<file path="config.mk">
export PLATFORM = asap7
export DESIGN_NAME = stack_op_sequencer
export DESIGN_NICKNAME = d
export VERILOG_FILES = /design/src/rtl/stack_op_sequencer.sv
export SDC_FILE = /design/constraint.sdc
export NUM_CORES = 1
export LEC_CHECK = 0
export ABC_AREA = 1
export BUFFER_PORTS_ARGS = -buffer_cell BUFx2_ASAP7_75t_R
export CAP_MARGIN = 10
export CORE_UTILIZATION = 53
export CORNER = WC
export DETAILED_ROUTE_END_ITERATION = 8
export HOLD_SLACK_MARGIN = 12.0
export PLACE_DENSITY = 0.8
export SLEW_MARGIN = 20
export SYNTH_ARGS = -nofsm -noshare
export SYNTH_HDL_FRONTEND = slang
export SYNTH_SLANG_ARGS = --single-unit
</file>
<file path="constraint.sdc">
# times in ps, capacitances in fF
create_clock -name clk -period 570 [get_ports clk]
set_clock_uncertainty 5 [all_clocks]
set_input_delay 57 -clock clk [delete_from_list [all_inputs] [get_ports clk]]
set_output_delay 57 -clock clk [all_outputs]
set_load 0.5 [all_outputs]
</file>
<file path="src/rtl/stack_op_sequencer.sv">
`default_nettype none
// ============================================================================
// Module   : stack_op_sequencer
// Purpose  : Sequences stack PUSH/POP operations. Owns the stack pointer,
//            drives the word-wide data-memory port for stack accesses, and
//            splits 32-bit pushes/pops into two word accesses. Publishes the
//            SP step code (000 hold, 011 +1, 100 -1) for the SP update path.
// Ports    : clk, Rst (async, active-low)
//            op_valid/op_code/op_wdata/op_ready - operation request handshake
//            mem_req/mem_we/mem_addr/mem_wdata/mem_rdata/mem_ack - memory port
//            done/fault/rd_data - completion pulse, fault pulse, pop result
//            sp/sp_ctrl - current stack pointer and SP step code
// Revision : 1.0 - initial release
// ============================================================================
module stack_op_sequencer #(
  parameter int                  ADDR_W   = 20,
  parameter int                  DATA_W   = 16,
  parameter logic [ADDR_W-1:0]   SP_RESET = 20'hFFFFF,
  parameter logic [ADDR_W-1:0]   SP_LIMIT = 20'h00800
) (
  input  logic                  clk,
  input  logic                  Rst,
  input  logic                  op_valid,
  input  logic [2:0]            op_code,
  input  logic [2*DATA_W-1:0]   op_wdata,
  output logic                  op_ready,
  output logic                  mem_req,
  output logic                  mem_we,
  output logic [ADDR_W-1:0]     mem_addr,
  output logic [DATA_W-1:0]     mem_wdata,
  input  logic [DATA_W-1:0]     mem_rdata,
  input  logic                  mem_ack,
  output logic                  done,
  output logic [2*DATA_W-1:0]   rd_data,
  output logic                  fault,
  output logic [ADDR_W-1:0]     sp,
  output logic [2:0]            sp_ctrl
);

  localparam logic [2:0] c_op_push16 = 3'b001;
  localparam logic [2:0] c_op_pop16  = 3'b010;
  localparam logic [2:0] c_op_push32 = 3'b011;
  localparam logic [2:0] c_op_pop32  = 3'b100;

  localparam logic [2:0] c_step_hold = 3'b000;
  localparam logic [2:0] c_step_inc1 = 3'b011;
  localparam logic [2:0] c_step_dec1 = 3'b100;

  localparam logic [ADDR_W-1:0] c_one = {{(ADDR_W-1){1'b0}}, 1'b1};

  typedef enum logic [2:0] {
    S_IDLE  = 3'd0,
    S_CHECK = 3'd1,
    S_WR_HI = 3'd2,
    S_WR_LO = 3'd3,
    S_RD_LO = 3'd4,
    S_RD_HI = 3'd5,
    S_DONE  = 3'd6
  } state_t;

  state_t                r_state;
  logic [2:0]            r_code;
  logic [2*DATA_W-1:0]   r_wdata;
  logic [ADDR_W-1:0]     r_sp;
  logic                  r_req;
  logic                  r_we;
  logic [ADDR_W-1:0]     r_addr;
  logic [DATA_W-1:0]     r_mem_wdata;
  logic                  r_done;
  logic                  r_fault;
  logic [2*DATA_W-1:0]   r_rd_data;
  logic                  r_ready;

  logic                  w_is_32;
  logic                  w_is_push;
  logic                  w_is_pop;
  logic [ADDR_W:0]       w_sp_ext;
  logic [ADDR_W:0]       w_push_floor;
  logic [ADDR_W:0]       w_pop_top;
  logic                  w_push_ok;
  logic                  w_pop_ok;

  assign w_is_32   = (r_code == c_op_push32) || (r_code == c_op_pop32);
  assign w_is_push = (r_code == c_op_push16) || (r_code == c_op_push32);
  assign w_is_pop  = (r_code == c_op_pop16)  || (r_code == c_op_pop32);

  // Bounds are evaluated one bit wider than SP so neither side can wrap.
  // Push: sp - (n-1) >= LIMIT is rewritten as sp >= LIMIT + (n-1).
  assign w_sp_ext     = {1'b0, r_sp};
  assign w_push_floor = {1'b0, SP_LIMIT} + {{ADDR_W{1'b0}}, w_is_32};
  assign w_pop_top    = w_sp_ext + {{(ADDR_W-1){1'b0}}, w_is_32, ~w_is_32};
  assign w_push_ok    = (w_sp_ext >= w_push_floor);
  assign w_pop_ok     = (w_pop_top <= {1'b0, SP_RESET});

  always_ff @(posedge clk or negedge Rst) begin
    if (!Rst) begin
      r_state     <= S_IDLE;
      r_code      <= 3'b000;
      r_wdata     <= '0;
      r_sp        <= SP_RESET;
      r_req       <= 1'b0;
      r_we        <= 1'b0;
      r_addr      <= '0;
      r_mem_wdata <= '0;
      r_done      <= 1'b0;
      r_fault     <= 1'b0;
      r_rd_data   <= '0;
      r_ready     <= 1'b1;
    end else begin
      case (r_state)
        S_IDLE: begin
          if (op_valid) begin
            r_code  <= op_code;
            r_wdata <= op_wdata;
            r_ready <= 1'b0;
            if ((op_code == c_op_push16) || (op_code == c_op_pop16) ||
                (op_code == c_op_push32) || (op_code == c_op_pop32)) begin
              r_state <= S_CHECK;
            end else begin
              r_done  <= 1'b1;
              r_state <= S_DONE;
            end
          end
        end

        S_CHECK: begin
          if (w_is_push && w_push_ok) begin
            r_req       <= 1'b1;
            r_we        <= 1'b1;
            r_addr      <= r_sp;
            r_mem_wdata <= w_is_32 ? r_wdata[2*DATA_W-1:DATA_W] : r_wdata[DATA_W-1:0];
            r_state     <= w_is_32 ? S_WR_HI : S_WR_LO;
          end else if (w_is_pop && w_pop_ok) begin
            r_req   <= 1'b1;
            r_we    <= 1'b0;
            r_addr  <= r_sp + c_one;
            r_state <= S_RD_LO;
          end else begin
            r_done  <= 1'b1;
            r_fault <= 1'b1;
            r_state <= S_DONE;
          end
        end

        S_WR_HI: begin
          if (mem_ack) begin
            // Request stays up: the low-word write follows immediately.
            r_sp        <= r_sp - c_one;
            r_addr      <= r_addr - c_one;
            r_mem_wdata <= r_wdata[DATA_W-1:0];
            r_state     <= S_WR_LO;
          end
        end

        S_WR_LO: begin
          if (mem_ack) begin
            r_sp    <= r_sp - c_one;
            r_req   <= 1'b0;
            r_we    <= 1'b0;
            r_done  <= 1'b1;
            r_state <= S_DONE;
          end
        end

        S_RD_LO: begin
          if (mem_ack) begin
            r_sp                     <= r_sp + c_one;
            r_rd_data[DATA_W-1:0]    <= mem_rdata;
            if (w_is_32) begin
              r_addr  <= r_addr + c_one;
              r_state <= S_RD_HI;
            end else begin
              r_rd_data[2*DATA_W-1:DATA_W] <= '0;
              r_req   <= 1'b0;
              r_done  <= 1'b1;
              r_state <= S_DONE;
            end
          end
        end

        S_RD_HI: begin
          if (mem_ack) begin
            r_sp                         <= r_sp + c_one;
            r_rd_data[2*DATA_W-1:DATA_W] <= mem_rdata;
            r_req                        <= 1'b0;
            r_done                       <= 1'b1;
            r_state                      <= S_DONE;
          end
        end

        S_DONE: begin
          r_done  <= 1'b0;
          r_fault <= 1'b0;
          r_ready <= 1'b1;
          r_state <= S_IDLE;
        end

        default: begin
          r_req   <= 1'b0;
          r_done  <= 1'b0;
          r_fault <= 1'b0;
          r_ready <= 1'b1;
          r_state <= S_IDLE;
        end
      endcase
    end
  end

  // Step code describes the SP change taking effect at the end of this cycle.
  always_comb begin
    sp_ctrl = c_step_hold;
    if (mem_ack) begin
      if ((r_state == S_WR_HI) || (r_state == S_WR_LO)) begin
        sp_ctrl = c_step_dec1;
      end else if ((r_state == S_RD_LO) || (r_state == S_RD_HI)) begin
        sp_ctrl = c_step_inc1;
      end
    end
  end

  // Request is also gated by reset so it falls in the same instant reset asserts.
  assign mem_req   = r_req & Rst;
  assign mem_we    = r_we;
  assign mem_addr  = r_addr;
  assign mem_wdata = r_mem_wdata;
  assign op_ready  = r_ready;
  assign done      = r_done;
  assign fault     = r_fault;
  assign rd_data   = r_rd_data;
  assign sp        = r_sp;

endmodule
`default_nettype wire

</file>
# Yosys cells after proc, flatten, opt, wreduce, memory -nomap -nowiden

Cells that the tools add are included.
W data, S select, Z words.

Register bits: 131
Input port bits: 55
Output and inout bits: 96
Word-level logic and storage cells: 140

$add $sub $neg: 6
$lt $le $gt $ge: 2
Equality and inequality tests: 29
Muxes and demuxes: 50
Bitwise operators: 6
Reduce and logical (&&, ||, !) cells: 34

Operators by type and width:

| operator                | count |
|---|---|
| $mux W20                | 7 |
| $mux W16                | 5 |
| $pmux W16 S2            | 2 |
| $pmux W20 S3            | 1 |
| $add A20 B1 Y20 const B | 2 |
| $pmux W20 S2            | 1 |
| $sub A20 B1 Y20 const B | 2 |
| $mux W32                | 1 |
| $mux W3                 | 8 |
| $ne A2 B2 Y1 const B    | 11 |
| $add A20 B2 Y21         | 1 |
| $le A21 B20 Y1 const B  | 1 |
| $ge A20 B13 Y1          | 1 |
| $eq A3 B2 Y1 const B    | 6 |
| $mux W1                 | 16 |
| $eq A3 B3 Y1 const B    | 5 |
| $pmux W3 S5             | 1 |
| $add A12 B1 Y13 const A | 1 |
| $reduce_and A3 Y1       | 4 |
| $reduce_and A5 Y1       | 2 |
| $reduce_or A5 Y1        | 2 |
| $eq A3 B1 Y1 const B    | 3 |
| $logic_or A1 B1 Y1      | 8 |
| $reduce_and A4 Y1       | 2 |
| 16 further kinds        | 34 |

# Logic depth before layout (Yosys ltp)

Gate-level depths: netlist of the first run.

Word-level depth: 9
Mapped depth: 17

# Worst setup path after synthesis of the first run

OpenSTA, ideal clock, no wires.

Path type: reg2reg
Start point: register r_state[0]
End point: register r_addr[16], in the netlist mem_addr[16]
Data arrival time: 571.9 ps
Data required time: 528.4 ps
Path slack: -43.5 ps
Cell stages (with the launch flop): 18
Path buffers: 2
Cell sequence: DFFASRHQNx1 BUFx6f NAND2x2 NOR2x2 BUFx6f INVx3 FAx1 INVx1 OAI21x1 NOR2x1 NAND2x2 NAND2x2 AOI21x1 OAI21x1 INVx2 NAND2x1 NAND2x1 AOI21x1

Word-level cells in the longest chain between the ends: 3
Elaborated cells on any way between the ends: 10

Ends and longest elaborated chain:

| element                                               | RTL line | text |
|---|---|---|
| start: declaration                                    | 61       | `state_t r_state;` |
| start signal: assignment                              | 132      | `r_state <= w_is_32 ? S_WR_HI : S_WR_LO;` |
| $eq A3 B1 Y1 (tied with other cells)                  | 110      | `case (r_state)` |
| $ne A3 B3 Y1 (no source line) (tied with other cells) | --       |  |
| $reduce_and A5 Y1 (no source line)                    | --       |  |
| end signal: assignment                                | 130      | `r_addr <= r_sp;` |
| end signal: assignment                                | 136      | `r_addr <= r_sp + c_one;` |
| end signal: assignment                                | 149      | `r_addr <= r_addr - c_one;` |
| end: declaration                                      | 67       | `logic [ADDR_W-1:0] r_addr;` |

Parallel ways exist; a longest one is shown, timed or not.
A chain may end at the register's enable or synchronous reset.

# Worst setup path in the final report of the first run

Start point: register r_state[1]
End point: register r_addr[9], in the netlist mem_addr[9]

Same word-level chain as after synthesis.

==> results.txt, run 1 <==
Switching part of the total: 45.0%
Layout area overhead: 29.5%
Diodes inserted: 0
Logic pwr share: 65.5%
Initial Utilization: 54.0%
RePlAce Congestion: 0.610
Clock buffer depth: 2
Multi-input logic area: 72.9 um^2
Seq/Total Area, Yosys: 37.1%
Min Tclk post-route: 556 ps
Wire length per cell: 1.98 um
YS warnings: 1
FF/Latch Area: 49.7 um^2
TritonCTS clock tree: built
Post-layout nets: 1570
Max-slew violations: 0
Final wirelength: 3250 um
Die X: 17.9 um
Non-filler cells, final: 1643
Full die area: 320 um^2
Clock network power share: 11.2%
Number of top-level pins: 151
Number of port buffers: 150
Clock-pin slew on the worst setup and hold paths: 24 ps
Layout cell share with drive strength beyond 1: 37.6%
Hpwl dp: 2380 um
Placeable Area: 248 um^2
Leakage: 1720 nW
Total number of vias: 11100
Via density: 6.76
Setup TNS: 0 ps
CTS buffer count: 17
Worst IR Drop VDD: 0.00480 V
Startpoint types: register
Fmax: 1800 MHz
Worst-Skew Late Latency: 124 ps
Largest net degree at the start of global routing: 77
Pwr Density: 11000 nW/um^2
Root Buffer: BUFx4
Final setup viols: 0
Drt first-iter violations: 220
# Max-Cap Violations: 0
DRC errors left: 0
Global-route wire length before repair: 5110 um
Syn Inst Count: 1032
CP arrival: 641 ps
Sw power: 0.857 mW
CP Capture Type: register
Placed cell count: 1462
Post-DRT Antenna Nets: 0
Internal power: 1.05 mW
H-tree Lvls: 4
Worst-Margin Slew: 198 ps
All-Layer GR Usage: 12.3%
Flop pwr share: 23.3%
Required @ worst endpoint: 655 ps
Most frequent cells in the layout: 371 x BUFx2, 136 x INVx1, 131 x DFFASRHQNx1, 131 x TIEHIx1, 112 x AO21x1
RSZ-0062 raised after global routing: true
#FFs+latches synth: 131
Status: completed
Max-Slew Margin vs Limit: 38.1%
Tot Pwr: 1.90 mW
Fin. Hold Viols: 0
Clk sinks: 131
Commonest non-fill, non-tap cell in the layout: BUFx2
Library cells used by synthesis: 38
Die Y: 17.9 um
Critical path type: register to register
CP max FO: 8
First-pass DRT Iterations: 4
Filler instances: 1192
Mapped Area: 134 um^2
Hold Crit Class: primary input to register
GRT overflow: 0
Syn avg cell area: 0.130 um^2
# rows: 58
Tcrit/Tclk final: 97.6%
Vias in the first global route: 10400
worst max-delay path, stage by stage (launching register included):
cell and delay (ps):
DFFASRHQNx1 113, NAND2x2 34, NOR2x2 41, BUFx6f 45, XOR2x2 60, NOR2x1 30, NAND2x1 22, INVx1 13
AO21x1 46, OR2x2 44, AOI21x1 23, AOI21x1 23, AOI21x1 19
kinds of logic after synthesis:
| group | synth area share (%) |
|---|---|
| compound gates | 25.8 |
| xor+xnor | 5.51 |
| fa+ha+maj | 0.152 |
| buf+inv | 8.60 |
| flops | 37.1 |
| other cells | 0.0327 |
| simple gates | 22.9 |
power by group through the flow:
stage          clock (mW)  sequential, mW  combinational, mW
2_1_floorplan           0           0.437              0.961
3_3_place_gp            0           0.448               1.18
3_5_place_dp            0           0.451               1.19
4_1_cts             0.213           0.446               1.23
5_1_grt             0.221           0.450               1.31
6_report            0.213           0.444               1.25
stage by stage:
stage | setup WS [ps] | cell area [um^2] | util (%) | hold slack, ps
2_1_floorplan | -32.2 | 140 | - | 9.16
6_report | 13.8 | 173 | 70.0 | 17.3
4_1_cts | 4.83 | 172 | 69.3 | 12.2
3_5_place_dp | 2.46 | 156 | 63.1 | 58.3
5_1_grt | -0.616 | 173 | 70.0 | 12.5
3_3_place_gp | 13.0 | 156 | 63.1 | 58.8
sequential cells by signal (all words and copies together) (netlist names), 3 cells and up:
signal and count:
r_state 3, mem_wdata 16, r_code 3, rd_data 32, sp 20, mem_addr 20, r_wdata 32
Yosys cell counts, drive strengths merged:
cell type	count	area, um^2
AND2	29	2.60
AND3	48	4.20
AND4	20	2.04
AO21	114	9.99
AO22	7	0.919
AO221	1	0.146
AOI21	68	7.93
AOI211	1	0.175
AOI22	5	0.729
BUF	55	5.00
DFFASRHQN	131	49.7
FA	1	0.204
INV	145	6.52
NAND2	117	10.5
NAND3	4	0.773
NOR2	88	7.99
NOR3	9	1.44
OA21	46	4.69
OA211	3	0.350
OA22	1	0.146
OAI21	77	8.98
OAI22	3	0.437
OR2	4	0.350
OR3	8	0.700
TIEHI	1	0.0437
XOR2	46	7.38
per-layer routing:
| metal | wire, um | global-route usage [%] | vias up |
|---|---|---|---|
| M7 | 0 | 0 | - |
| M6 | 0 | 0 | 2 |
| M5 | 115 | 3.16 | 2 |
| M4 | 355 | 2.82 | 138 |
| M3 | 1710 | 26.7 | 794 |
| M2 | 1060 | 26.9 | 5979 |
| M1 | - | - | 4193 |
repair_timing:
item	in CTS	in global routing
pin swaps	0	4
gates resized for setup	0	3
hold buffers	131	6
endpoints found under the setup margin	2	17
setup buffers	1	9
endpoints found under the hold margin	87	11
final cells by class:
type / count / share of cell area (%)
flip-flops and latches: 131 / 28.6
clock buffers: 18 / 1.98
clock inverters: 14 / 1.34
multi-input cells: 700 / 42.1
inverters: 145 / 3.78
tie cells: 131 / 3.30
well taps: 116 / 1.95
repair buffers: 388 / 16.9
final timing paths:
path / startpoint / to / slack (ps) / depth (start not counted)
worst max-delay path: r_state[1] / mem_addr[9] / 14 / 12
worst min-delay path: op_wdata[0] / r_wdata[0] / 17 / 4
worst max register to register: r_state[1] / mem_addr[9] / 14 / 12
worst min register to register: mem_wdata[14] / mem_wdata[14] / 76 / 1
max in group asynchronous: Rst / sp[0] / 401 / 5
min in group asynchronous: Rst / r_wdata[4] / 22 / 5
Note: power is estimated with default switching activity, not from simulation.
==> run 2, diff against run 1 <==
--- a/config.mk
+++ b/config.mk
@@ -8,11 +8,12 @@
 export ABC_AREA = 1
 export BUFFER_PORTS_ARGS = -buffer_cell BUFx2_ASAP7_75t_R
 export CAP_MARGIN = 10
-export CORE_UTILIZATION = 53
+export CORE_UTILIZATION = 54
 export CORNER = WC
+export CTS_BUF_LIST = BUFx4_ASAP7_75t_R BUFx8_ASAP7_75t_R
 export DETAILED_ROUTE_END_ITERATION = 8
 export HOLD_SLACK_MARGIN = 12.0
-export PLACE_DENSITY = 0.8
+export PLACE_DENSITY = 0.81
 export SLEW_MARGIN = 20
 export SYNTH_ARGS = -nofsm -noshare
 export SYNTH_HDL_FRONTEND = slang
==> run 2 against run 1 <==
Net effect: sequential share of layout area is 0.16 points higher; global-route usage up 0.19 points; register-to-register slack worse by 7 ps; critical path type unchanged; sequential power about the same; fmax decreased by 1.2%; flip-flop and latch count stayed put; worst hold slack better by 0.74 ps; non-clock buffer count shrank 20.
==> results.txt, run 2 (synthesis gave the netlist of run 1 again) <==
Largest net degree at the start of global routing: 71 (-7.8%)
Clock buffer depth: 2 (unchanged)
Pwr Density: 10900 nW/um^2 (-0.86%)
Reg2reg end: mem_addr[4]
Flop pwr share: 23.6% (+0.3 points)
FF/Latch Area: 49.7 um^2 (unchanged)
Die Y: 17.7 um (-0.83%)
Fmax: 1780 MHz (-1.2%)
Worst r2r src: sp[2]
TritonCTS clock tree: built
CTS buffer count: 17 (unchanged)
Tcrit/Tclk final: 98.8% (+1.2 points)
Final setup viols: 0 (unchanged)
CP Capture Type: register
Worst IR Drop VDD: 0.00497 V (+3.5%)
Dpl ws: -0.775 ps (-3.24 ps)
Max-Slew Margin vs Limit: 26.4% (-12 points)
First-pass DRT Iterations: 4 (unchanged)
Leakage: 1690 nW (-1.9%)
Root Buffer: BUFx4
Fin. Hold Viols: 0 (unchanged)
CP max FO: 12 (+4)
Worst-Skew Late Latency: 122 ps (-3 ps)
Clk sinks: 131 (unchanged)
Hpwl dp: 2290 um (-4.0%)
DRC errors left: 0 (unchanged)
H-tree Lvls: 4 (unchanged)
Status: completed
Die X: 17.7 um (-0.83%)
Hold depth: 4 (unchanged)
CP Launch Point: sp[2]
Multi-input logic area: 73.0 um^2 (about the same)
Wire length per cell: 2.01 um (+1.7%)
RSZ-0062 raised after global routing: true
Vias in the first global route: 10400 (+0.019%)
Clock network power share: 10.8% (-0.4 points)
Post-DRT Antenna Nets: 0 (unchanged)
Logic pwr share: 65.6% (about the same)
Most frequent cells in the layout: 352 x BUFx2, 136 x INVx1, 131 x DFFASRHQNx1, 131 x TIEHIx1, 111 x AO21x1
CP arrival: 666 ps (+25 ps)
Internal power: 1.02 mW (-2.7%)
Design Area, Final: 172 um^2 (-0.55%)
Startpoint types: register
Placeable Area: 246 um^2 (-0.68%)
Critical path type: register to register
Sw power: 0.858 mW (+0.20%)
M4 Wirelength: 368 um (+3.7%)
Min Tclk post-route: 563 ps (+6.84 ps)
Hold Crit Class: primary input to register
Required @ worst endpoint: 673 ps (+18 ps)
RePlAce Congestion: 0.597 (-2.1%)
Placed cell count: 1454 (-0.55%)
M3 WL post-DR: 1740 um (+1.8%)
Clock-pin slew on the worst setup and hold paths: 28 ps (+4 ps)
Layout area overhead: 28.8%
Min-delay src: op_wdata[2]
Filler instances: 1181 (-0.92%)
Hold endpoint: r_wdata[2]
All-Layer GR Usage: 12.4% (+0.19 points)
Layout cell share with drive strength beyond 1: 36.9% (-0.70 points)
Switching part of the total: 45.7% (+0.73 points)
Number of top-level pins: 151 (unchanged)
GRT overflow: 0 (unchanged)
# Max-Cap Violations: 0 (unchanged)
Setup slack, reg-to-reg: 7 ps (-7 ps)
Via density: 6.86 (+1.5%)
Fin worst setup slack: 6.98 ps (-6.84 ps)
Max-slew violations: 0 (unchanged)
Initial Utilization: 54.4% (+0.37 points)
Final wirelength: 3260 um (+0.43%)
Placed cell areas: 156 um^2 (-0.46%)
Diodes inserted: 0 (unchanged)
Drt first-iter violations: 221 (+0.45%)
Post-layout nets: 1550 (-1.3%)
Commonest non-fill, non-tap cell in the layout: BUFx2
Worst-Margin Slew: 236 ps (+37.4 ps)
R2R cell count: 12 (unchanged)
Total number of vias: 11100 (+0.27%)
Global-route wire length before repair: 5150 um (+0.70%)
M2 WL: 1070 um (+0.28%)
# rows: 58 (unchanged)
Full die area: 315 um^2 (-1.6%)
Non-filler cells, final: 1623 (-1.2%)
Number of port buffers: 150 (unchanged)
## run 2: worst max path at each step
stage                     slack, ps  depth (start not counted)            end
after floorplan                 -32                         17   mem_addr[16]
after global placement            5                         12  mem_wdata[15]
after detailed placement       -0.8                         12  mem_wdata[13]
after CTS                        10                         11    mem_addr[5]
after global routing             -6                         12    mem_addr[4]
final                             7                         12    mem_addr[4]
## run 2: power by group through the flow
stage | logic [mW] | clock network, mW | registers, mW
final | 1.23 | 0.203 | 0.443
after global routing | 1.29 | 0.212 | 0.449
after CTS | 1.22 | 0.204 | 0.442
after detailed placement | 1.19 | 0 | 0.449
after global placement | 1.18 | 0 | 0.447
after floorplan | 0.961 | 0 | 0.437
## run 2: worst max-delay path: stages, from the launching register on
cell	delay, ps
DFFASRHQNx1	104
INVx2	42
NOR2x2	25
AND2x4	36
NAND3x2	30
NOR2x2	35
AOI21x1	26
OAI21x1	35
INVx2	65
BUFx2	63
NAND2x1	17
AO21x1	32
AO21x1	32
## run 2: through the flow
step	power, mW	hold WS (ps)	util [%]	setup TNS (ps)
global placement	1.62	77.2	63.3	0
CTS	1.86	12.0	69.5	0
floorplan	1.40	9.16	-	-153
global route	1.95	12.1	70.1	-22.2
finish	1.88	18.1	70.1	0
detailed placement	1.64	77.5	63.3	-1.49
## run 2: metal layers
metal	GRT usage [%]	up-vias	part of all wire [%]
M7	0	-	0
M6	0	0	0
M5	2.84	2	2.6
M4	2.31	115	11
M3	27.1	838	53
M2	28.1	6030	33
M1	-	4153	-
## run 2: layout make-up
cell class | instances | area share, %
clock buffers | 17 | 1.68
clock inverters | 15 | 1.96
inverters | 145 | 3.80
multi-input cells | 700 | 42.3
flip-flops and latches | 131 | 28.8
well taps | 116 | 1.96
tie cells | 131 | 3.32
repair buffers | 368 | 16.2
## run 2: timing repair
action | CTS | global route
setup endpoints to repair | 15 | 21
hold endpoints to repair | 128 | 16
pin swaps | 0 | 1
setup buffers | 3 | 1
hold buffers | 117 | 16
==> run 3, diff against run 2 <==
--- a/config.mk
+++ b/config.mk
@@ -8,12 +8,12 @@
 export ABC_AREA = 1
 export BUFFER_PORTS_ARGS = -buffer_cell BUFx2_ASAP7_75t_R
 export CAP_MARGIN = 10
-export CORE_UTILIZATION = 54
+export CORE_UTILIZATION = 45
 export CORNER = WC
 export CTS_BUF_LIST = BUFx4_ASAP7_75t_R BUFx8_ASAP7_75t_R
 export DETAILED_ROUTE_END_ITERATION = 8
 export HOLD_SLACK_MARGIN = 12.0
-export PLACE_DENSITY = 0.81
+export PLACE_DENSITY = 0.7
 export SLEW_MARGIN = 20
 export SYNTH_ARGS = -nofsm -noshare
 export SYNTH_HDL_FRONTEND = slang
==> run 3 against run 2 <==
Net effect: clock power shrank 9%; worst hold slack gained 1.5 ps; global-route usage shrank 1.8 points; register-to-register slack is essentially flat; die area grew 18%; via count shrank 2.0%; fmax is essentially flat; largest power group unchanged; power is essentially flat; routed wire length shrank 1.3%.
==> results.txt, run 3 (synthesis gave the netlist of run 1 again) <==
Tcrit/Tclk final: 98.8% (about the same)
Max-slew violations: 0 (unchanged)
DRC errors left: 0 (unchanged)
RePlAce Congestion: 0.595 (-0.34%)
Wire length per cell: 1.95 um (-3.0%)
GRT overflow: 0 (unchanged)
Required @ worst endpoint: 649 ps (-24 ps)
Min Tclk post-route: 563 ps (+0.412 ps)
Initial Utilization: 45.8% (-8.6 points)
CP max FO: 6 (-6)
Total number of vias: 10900 (-2.0%)
Worst IR Drop VDD: 0.00426 V (-14%)
Startpoint types: register
Crit path largest cell delay: 122 ps (+17 ps)
Layout cell share with drive strength beyond 1: 37.6% (+0.74 points)
Setup slack, reg-to-reg: 7 ps (about the same)
Placeable Area: 292 um^2 (+19%)
Dpl ws: 0.822 ps (+1.60 ps)
TritonCTS clock tree: built
Root Buffer: BUFx4
Clock-pin slew on the worst setup and hold paths: 26 ps (-2 ps)
Via density: 6.61 (-3.6%)
Die X: 19.3 um (+8.5%)
Full die area: 371 um^2 (+18%)
Worst-Margin Slew: 173 ps (-62.6 ps)
Setup TNS: 0 ps (unchanged)
Fin. Hold Viols: 0 (unchanged)
Placed cell areas: 158 um^2 (+1.4%)
Design Area, Final: 172 um^2 (about the same)
Status: completed
Min-delay src: op_wdata[28]
Hpwl dp: 2410 um (+5.5%)
Slowest cell on crit path: DFFASRHQNx1
Hold depth: 4 (unchanged)
CP arrival: 642 ps (-24 ps)
Clk sinks: 131 (unchanged)
Die Y: 19.3 um (+8.5%)
Sw power: 0.844 mW (-1.6%)
Post-layout nets: 1568 (+1.2%)
Max-Slew Margin vs Limit: 45.9% (+20 points)
Hold Crit Class: primary input to register
Final wirelength: 3220 um (-1.3%)
Worst-Skew Late Latency: 118 ps (-4 ps)
All-Layer GR Usage: 10.6% (-1.8 points)
Number of port buffers: 150 (unchanged)
Flop pwr share: 23.6% (about the same)
R2R cell count: 12 (unchanged)
Vias in the first global route: 10300 (-0.97%)
Pwr Density: 10900 nW/um^2 (about the same)
Global-route wire length before repair: 5050 um (-1.9%)
Crit-path most repeated cell: AOI21x1
Util after Layout: 59.0% (-11 points)
Post-DRT Antenna Nets: 0 (unchanged)
Clock network power share: 9.8% (-1.0 points)
Hold endpoint: r_wdata[28]
H-tree Lvls: 4 (unchanged)
First-pass DRT Iterations: 4 (unchanged)
# rows: 63 (+8.6%)
Largest net degree at the start of global routing: 54 (-24%)
RSZ-0062 raised after global routing: true
Final setup viols: 0 (unchanged)
Commonest non-fill, non-tap cell in the layout: BUFx2
Critical-path cell list: NAND2x2, NOR2x2, BUFx6f, XOR2x2, NOR2x2, NAND2x1, INVx1, AO21x2, OR2x2, AOI21x1, AOI21x1, AOI21x1
Internal power: 1.03 mW (+1.3%)
Drt first-iter violations: 205 (-7.2%)
Fin worst setup slack: 6.57 ps (-0.412 ps)
CP Capture Type: register
# Max-Cap Violations: 0 (unchanged)
Fmax: 1770 MHz (about the same)
CTS buffer count: 17 (unchanged)
Layout area overhead: 28.7% (about the same)
CP Launch Point: r_state[1]
Diodes inserted: 0 (unchanged)
Reg2reg end: mem_addr[9]
Worst r2r src: r_state[1]
Logic pwr share: 66.6% (+1.0 points)
Hold_ws: 19.5 ps (+1.48 ps)
Number of top-level pins: 151 (unchanged)
Clock buffer depth: 2 (unchanged)
Switching part of the total: 45.0% (-0.74 points)
Most frequent cells in the layout: 361 x BUFx2, 136 x INVx1, 131 x DFFASRHQNx1, 131 x TIEHIx1, 111 x AO21x1
Critical path type: register to register
Leakage: 1710 nW (+1.1%)
==> run 3: cell types whose count changed in the layout (fill, tap and decap cells not counted), moves of 2 or more <==
cell | previous run | this run
BUFx2 | 352 | 361
INVx2 | 7 | 9
INVx3 | 1 | 4
CKINVDCx8 | 3 | 0
CKINVDCx5p33 | 4 | 0
BUFx3 | 3 | 11
BUFx6f | 7 | 10
==> run 3: per-layer routing <==
layer	global-route usage [%]	vias to the layer above	wire length [um]
M2	24.0	5958	1190
M1	-	4189	-
M7	0	-	0
M6	0	0	0
M4	2.59	125	288
M3	22.6	647	1640
M5	2.42	0	99
==> run 3: power groups by stage <==
| stage | clock network (mW) | registers [mW] | logic, mW |
|---|---|---|---|
| floorplan | 0 | 0.437 | 0.961 |
| global placement | 0 | 0.447 | 1.20 |
| detailed placement | 0 | 0.448 | 1.21 |
| CTS | 0.187 | 0.442 | 1.23 |
| global route | 0.194 | 0.449 | 1.31 |
| finish | 0.184 | 0.442 | 1.25 |
==> run 3: repair_timing <==
item / in CTS / in global routing
hold endpoints to repair: 101 / 11
hold buffers: 110 / 11
cloned: 0 / 2
endpoints found under the setup margin: 5 / 19
pin swaps: 1 / 21
setup buffers: 4 / 4
==> run 3: layout make-up <==
class                      instances  area, um^2
fill                            1608         120
multi-input combinational        700        73.0
sequential                       131        49.7
timing repair buffer             386        29.3
inverter                         145        6.56
tie                              131        5.73
tap                              126        3.67
clock buffer                      18        3.00
clock inverter                    14        1.52
==> run 3: worst max-delay path, delay by kind of cell (launching register included) <==
kind	cells	cell delay, ps
and+or+nand+nor	5	164
AOI/OAI and AO/OA	4	112
DFF	1	122
buffers and inverters	2	58
xor gates and xnor gates	1	65
==> run 3: worst max path at each step <==
stage | slack [ps] | to
after floorplan | -32 | mem_addr[16]
after global placement | 7 | mem_addr[9]
after detailed placement | 0.8 | mem_addr[9]
after CTS | 0.2 | mem_addr[9]
after global routing | -9 | mem_addr[16]
final | 7 | mem_addr[9]
==> run 3: stage by stage <==
| stage | total power [mW] | cells |
|---|---|---|
| 6_report | 1.88 | 1651 |
| 5_1_grt | 1.95 | 1651 |
| 4_1_cts | 1.86 | 1634 |
| 3_5_place_dp | 1.66 | 1488 |
| 3_3_place_gp | 1.65 | 1488 |
| 2_1_floorplan | 1.40 | 1162 |
